==> src/rtl/switch_debounce.sv <==
// switch_debounce: two-flop synchroniser plus tick-sampled per-bit debounce for the slide switches.
// Optional sticky per-bit change flags (chg_clr/chg_mask) are built only when SWDB_STICKY_EN is defined.

module swdb_bit #(
  parameter int STABLE_CNT = 4
) (
  input  logic switclk,
  input  logic switrst,
  input  logic tick,
  input  logic s2,
  output logic stable,
  output logic flip
);
  localparam int CW = $clog2(STABLE_CNT + 1);
  localparam logic [CW-1:0] CNT_LAST = CW'(STABLE_CNT - 1);

  logic [CW-1:0] cnt_q, cnt_d;
  logic          stable_q, stable_d;

  // Any tick that sees the old level restarts the run of differing samples.
  always_comb begin
    cnt_d    = cnt_q;
    stable_d = stable_q;
    flip     = 1'b0;
    if (tick) begin
      if (s2 == stable_q) begin
        cnt_d = '0;
      end else if (cnt_q == CNT_LAST) begin
        stable_d = s2;
        cnt_d    = '0;
        flip     = 1'b1;
      end else begin
        cnt_d = cnt_q + CW'(1);
      end
    end
  end

  always_ff @(posedge switclk) begin
    if (switrst) begin
      cnt_q    <= '0;
      stable_q <= 1'b0;
    end else begin
      cnt_q    <= cnt_d;
      stable_q <= stable_d;
    end
  end

  assign stable = stable_q;
endmodule

module switch_debounce #(
  parameter int WIDTH      = 16,
  parameter int TICK_DIV   = 100000,
  parameter int STABLE_CNT = 4
) (
  input  logic             switclk,
  input  logic             switrst,
  input  logic [WIDTH-1:0] sw_raw,
  output logic [WIDTH-1:0] sw_stable,
  output logic             sw_changed,
  output logic             sample_tick
`ifdef SWDB_STICKY_EN
  ,
  input  logic             chg_clr,
  output logic [WIDTH-1:0] chg_mask
`endif
);
  localparam int PW = $clog2(TICK_DIV);
  localparam logic [PW-1:0] PRE_LAST = PW'(TICK_DIV - 1);

  logic [WIDTH-1:0] s1_q, s1_d, s2_q, s2_d;
  logic [PW-1:0]    presc_q, presc_d;
  logic             tick_q, tick_d;
  logic             changed_q, changed_d;
  logic [WIDTH-1:0] flip, stable_bits;

  always_comb begin
    s1_d      = sw_raw;
    s2_d      = s1_q;
    presc_d   = (presc_q == PRE_LAST) ? '0 : presc_q + PW'(1);
    tick_d    = (presc_q == PRE_LAST);
    changed_d = |flip;
  end

  always_ff @(posedge switclk) begin
    if (switrst) begin
      s1_q      <= '0;
      s2_q      <= '0;
      presc_q   <= '0;
      tick_q    <= 1'b0;
      changed_q <= 1'b0;
    end else begin
      s1_q      <= s1_d;
      s2_q      <= s2_d;
      presc_q   <= presc_d;
      tick_q    <= tick_d;
      changed_q <= changed_d;
    end
  end

  // Every bit debounces independently against the shared tick.
  for (genvar i = 0; i < WIDTH; i++) begin : g_bit
    swdb_bit #(.STABLE_CNT(STABLE_CNT)) u_bit (
      .switclk (switclk),
      .switrst (switrst),
      .tick    (tick_q),
      .s2      (s2_q[i]),
      .stable  (stable_bits[i]),
      .flip    (flip[i])
    );
  end

  assign sw_stable   = stable_bits;
  assign sw_changed  = changed_q;
  assign sample_tick = tick_q;

`ifdef SWDB_STICKY_EN
  logic [WIDTH-1:0] chg_mask_q, chg_mask_d;

  // A bit flipping in the clear cycle keeps its flag; all others drop.
  always_comb chg_mask_d = chg_clr ? flip : (chg_mask_q | flip);

  always_ff @(posedge switclk) begin
    if (switrst) chg_mask_q <= '0;
    else         chg_mask_q <= chg_mask_d;
  end

  assign chg_mask = chg_mask_q;
`endif
endmodule

==> config.mk <==
export PLATFORM = asap7
export DESIGN_NAME = switch_debounce
export DESIGN_NICKNAME = d
export VERILOG_FILES = /design/src/rtl/switch_debounce.sv
export SDC_FILE = /design/constraint.sdc
export NUM_CORES = 1
export LEC_CHECK = 0
export BUFFER_PORTS_ARGS = -buffer_cell BUFx2_ASAP7_75t_R
export CAP_MARGIN = 25
export CORE_MARGIN = 1.2
export CORE_UTILIZATION = 53
export CORNER = TC
export CTS_CLUSTER_DIAMETER = 8
export DETAILED_ROUTE_END_ITERATION = 10
export GPL_ROUTABILITY_DRIVEN = 0
export PLACE_DENSITY = 0.76
export SETUP_SLACK_MARGIN = 10.0
export SLEW_MARGIN = 20
export SYNTH_ARGS = -nofsm -noshare
export SYNTH_HDL_FRONTEND = slang
export SYNTH_SLANG_ARGS = --single-unit
==> constraint.sdc <==
# times in ps, capacitances in fF
create_clock -name switclk -period 290 [get_ports switclk]
set_input_delay 14.5 -clock switclk [delete_from_list [all_inputs] [get_ports switclk]]
set_output_delay 14.5 -clock switclk [all_outputs]
set_load 1 [all_outputs]
==> metrics.cfg <==
[sta]
skew_ps = 4.56
hold_viol_final = 0
tightestPinTransition_ps = 95.0
min_period_ps = 277
fin_crit_sh_pct = 95.5
slew_violations = 0
rsz0062_at_grt = yes
setup_viol = 0
finalWorstSetupSlack_ps = 13.0
tns_ps = 0
clock.fmax_mhz = 3610
slew_headroom_pct = 70.3

[detailed_routing]
wl_um = 1130
firstDrtPassIters = 2
routed-wl-m3_um = 563
detail_route.wl_per_cell_um = 1.62
route.detailed.drc = 0
vias = 4376
wl_m2_um = 434
viasPerCell = 6.29
wl_m4_um = 88
postRouteAntennaNets = 0
detail_route.iter0.violations = 59

[power]
swShare_pct = 19.1
power_density_mw_per_mm2 = 13700
finalPower_mw = 1.14
power_frac_clock_pct = 53.1
intPower_mw = 0.923
irDropWorstVdd_mv = 10.5
power.share.combinational_pct = 4.6
p_leak_nw = 81.0
p_seq_share_pct = 42.4
netSwitchingPower_mw = 0.217

[finish]
finalNonFillerCells = 696
syn_to_final_growth_pct = 22.9
fin_util_pct = 67.0
insertedDiodeCount = 0
finalNetCount = 620
drive_above_1_share_pct = 40.6

[min_path]
hold_start = sw_raw[15]
min_path_type = in2reg

[synthesis]
ys_seq_area_share_pct = 49.5
yosys.area.top_type = DFFHQNx1
syn_inst = 494
synth-seq-cells = 115
synth_nets = 512
synth-async-reset-ratio_pct = 0
netlist.area_leader.share_pct = 49.5
avgSynthCellArea_um2 = 0.137
synthTopCellsByArea = DFFHQNx1 49%, NOR2x1 8.7%, XOR2x2 4.5%
synthFlopType = DFFHQNx1
ys_types = 22
synth_area_um2 = 67.8
yosys_warnings = 1

[placed_design]
dp_hpwl_um = 712
post-place-ws_ps = 7.18
dp.cells = 592
io_buffers = 35

[global_route]
gr-total-overflow = 0
grt_max_degree = 37
grt_pass1_vias = 4334
groute.usage.overall_pct = 7.59
grt_pass1_wl_um = 1880

[worst_setup_path]
cpMostUsedCell = OR5x1
reg2reg_from = presc_q[3]$_SDFF_PP0_
path_buf_inv = 0
crit_required_ps = 359
startpoint = presc_q[3]$_SDFF_PP0_
path_max_fanout = 3
crit_path_start_kind = register
crit_slowest_cell = OR5x1
end_kind = register
path_class = reg2reg
cp_top_family = simple AND/OR/NAND/NOR gates
critPathArrivalTime_ps = 347
timing.critical_path.slowest_cell_delay_ps = 56
path_cells = OR5x1 > OR5x1 > OR5x1 > XOR2x2 > AND2x4

[clock_network]
insertion_delay_ps = 82
clk_pin_slew_ps = 13
cts_tree = built
clockBufferDepth = 2
cts_made_buffers = 17
clock_sinks = 115
clockRootBuffer = BUFx4
h-tree-depth = 4

[floorplan]
initial_core_util_pct = 54.5
die_y_um = 13.7
io_pins = 36
rows = 41
core-area_um2 = 124
die_area_um2 = 188
dieWidth_um = 13.7

[status]
status = finished, final reports clean

[flow_run]
cap_violations = 0

==> timing repair <==
item	in CTS	in global routing
setup buffers	0	7
resized for setup	0	1
hold buffers	63	3
setup endpoints to repair	1	7
pin swaps	1	6
endpoints found under the hold margin	30	3
==> tightest hold or removal path, cell delays in order <==
cell	delay (ps)
BUFx2	15
BUFx2	17
BUFx2	17
AND2x2	17
BUFx2	17
==> power groups by stage <==
stage / Sequential [mW] / Combinational [mW] / Clock [mW]
2_1_floorplan: 0.496 / 0.0276 / 0
3_3_place_gp: 0.496 / 0.0352 / 0
3_5_place_dp: 0.496 / 0.0356 / 0
4_1_cts: 0.483 / 0.0495 / 0.611
5_1_grt: 0.483 / 0.0548 / 0.629
6_report: 0.483 / 0.0522 / 0.605
==> sequential cells by signal (all words and copies together), names as in the netlist <==
name                count
g_bit.u_bit.cnt_q      48
g_bit.u_bit.stable     16
presc_q                17
s1_q                   16
s2_q                   16
sample_tick             1
sw_changed              1
==> cell usage after synthesis (all sizes together) (7+ instances only) <==
cell type,instances
DFFHQN,115
NOR2,67
INV,52
BUF,35
AND2,28
AND3,28
NAND2,26
AO21,23
OA21,21
OAI21,19
XOR2,19
OA211,16
OR5,9
AND5,8
AND4,7
==> worst paths after layout <==
check                                         endpoint  slack (ps)  cells after the start
worst max-delay path            presc_q[16]$_SDFF_PP0_          13                      5
worst min-delay path               s1_q[15]$_SDFF_PP0_           4                      5
worst max register to register  presc_q[16]$_SDFF_PP0_          13                      5
worst min register to register      s2_q[5]$_SDFF_PP0_          42                      1
==> cell type report <==
cell class,count,area (um2)
inverter,52,2.27
clock inverter,3,0.219
sequential,115,33.5
clock buffer,28,5.77
multi-input combinational,292,29.4
tap,82,2.39
timing repair buffer,124,9.70
fill,574,41.1
==> through the flow <==
step | instance area [um2] | hold WS (ps)
after floorplan | 67.8 | 20.5
after global placement | 71.8 | 37.2
after detailed placement | 71.8 | 37.3
after CTS | 82.3 | 0.463
after global routing | 83.3 | 0.477
final | 83.3 | 3.53
==> cell families after synthesis <==
family	count (synthesis)	synth area share (%)
compound gates	80	12.3
xor+xnor	24	5.68
buf+inv	87	7.14
flops	115	49.5
simple gates	188	25.3
==> routing by layer <==
layer / global-route usage, % / share of wire [%]
M4: 2.86 / 7.8
M7: 0 / 0
M5: 3.27 / 3.7
M2: 15.7 / 38
M3: 15.3 / 50
M6: 0 / 0
==> cell usage in the layout, fill, tap and decap left out, drive strengths merged <==
cell type  Yosys  layout
AND2          28      28
AND3          28      28
AND4           7       7
AND5           8       8
AO21          23      23
AOI21          1       1
BUF           35     152
DFFHQN       115     115
INV           52      55
NAND2         26      26
NOR2          67      67
OA21          21      21
OA211         16      16
OAI21         19      19
OR2            5       5
OR3            5       5
OR4            5       5
OR5            9       9
XNOR2          5       5
XOR2          19      19
Power figures use the tool's default switching activity.
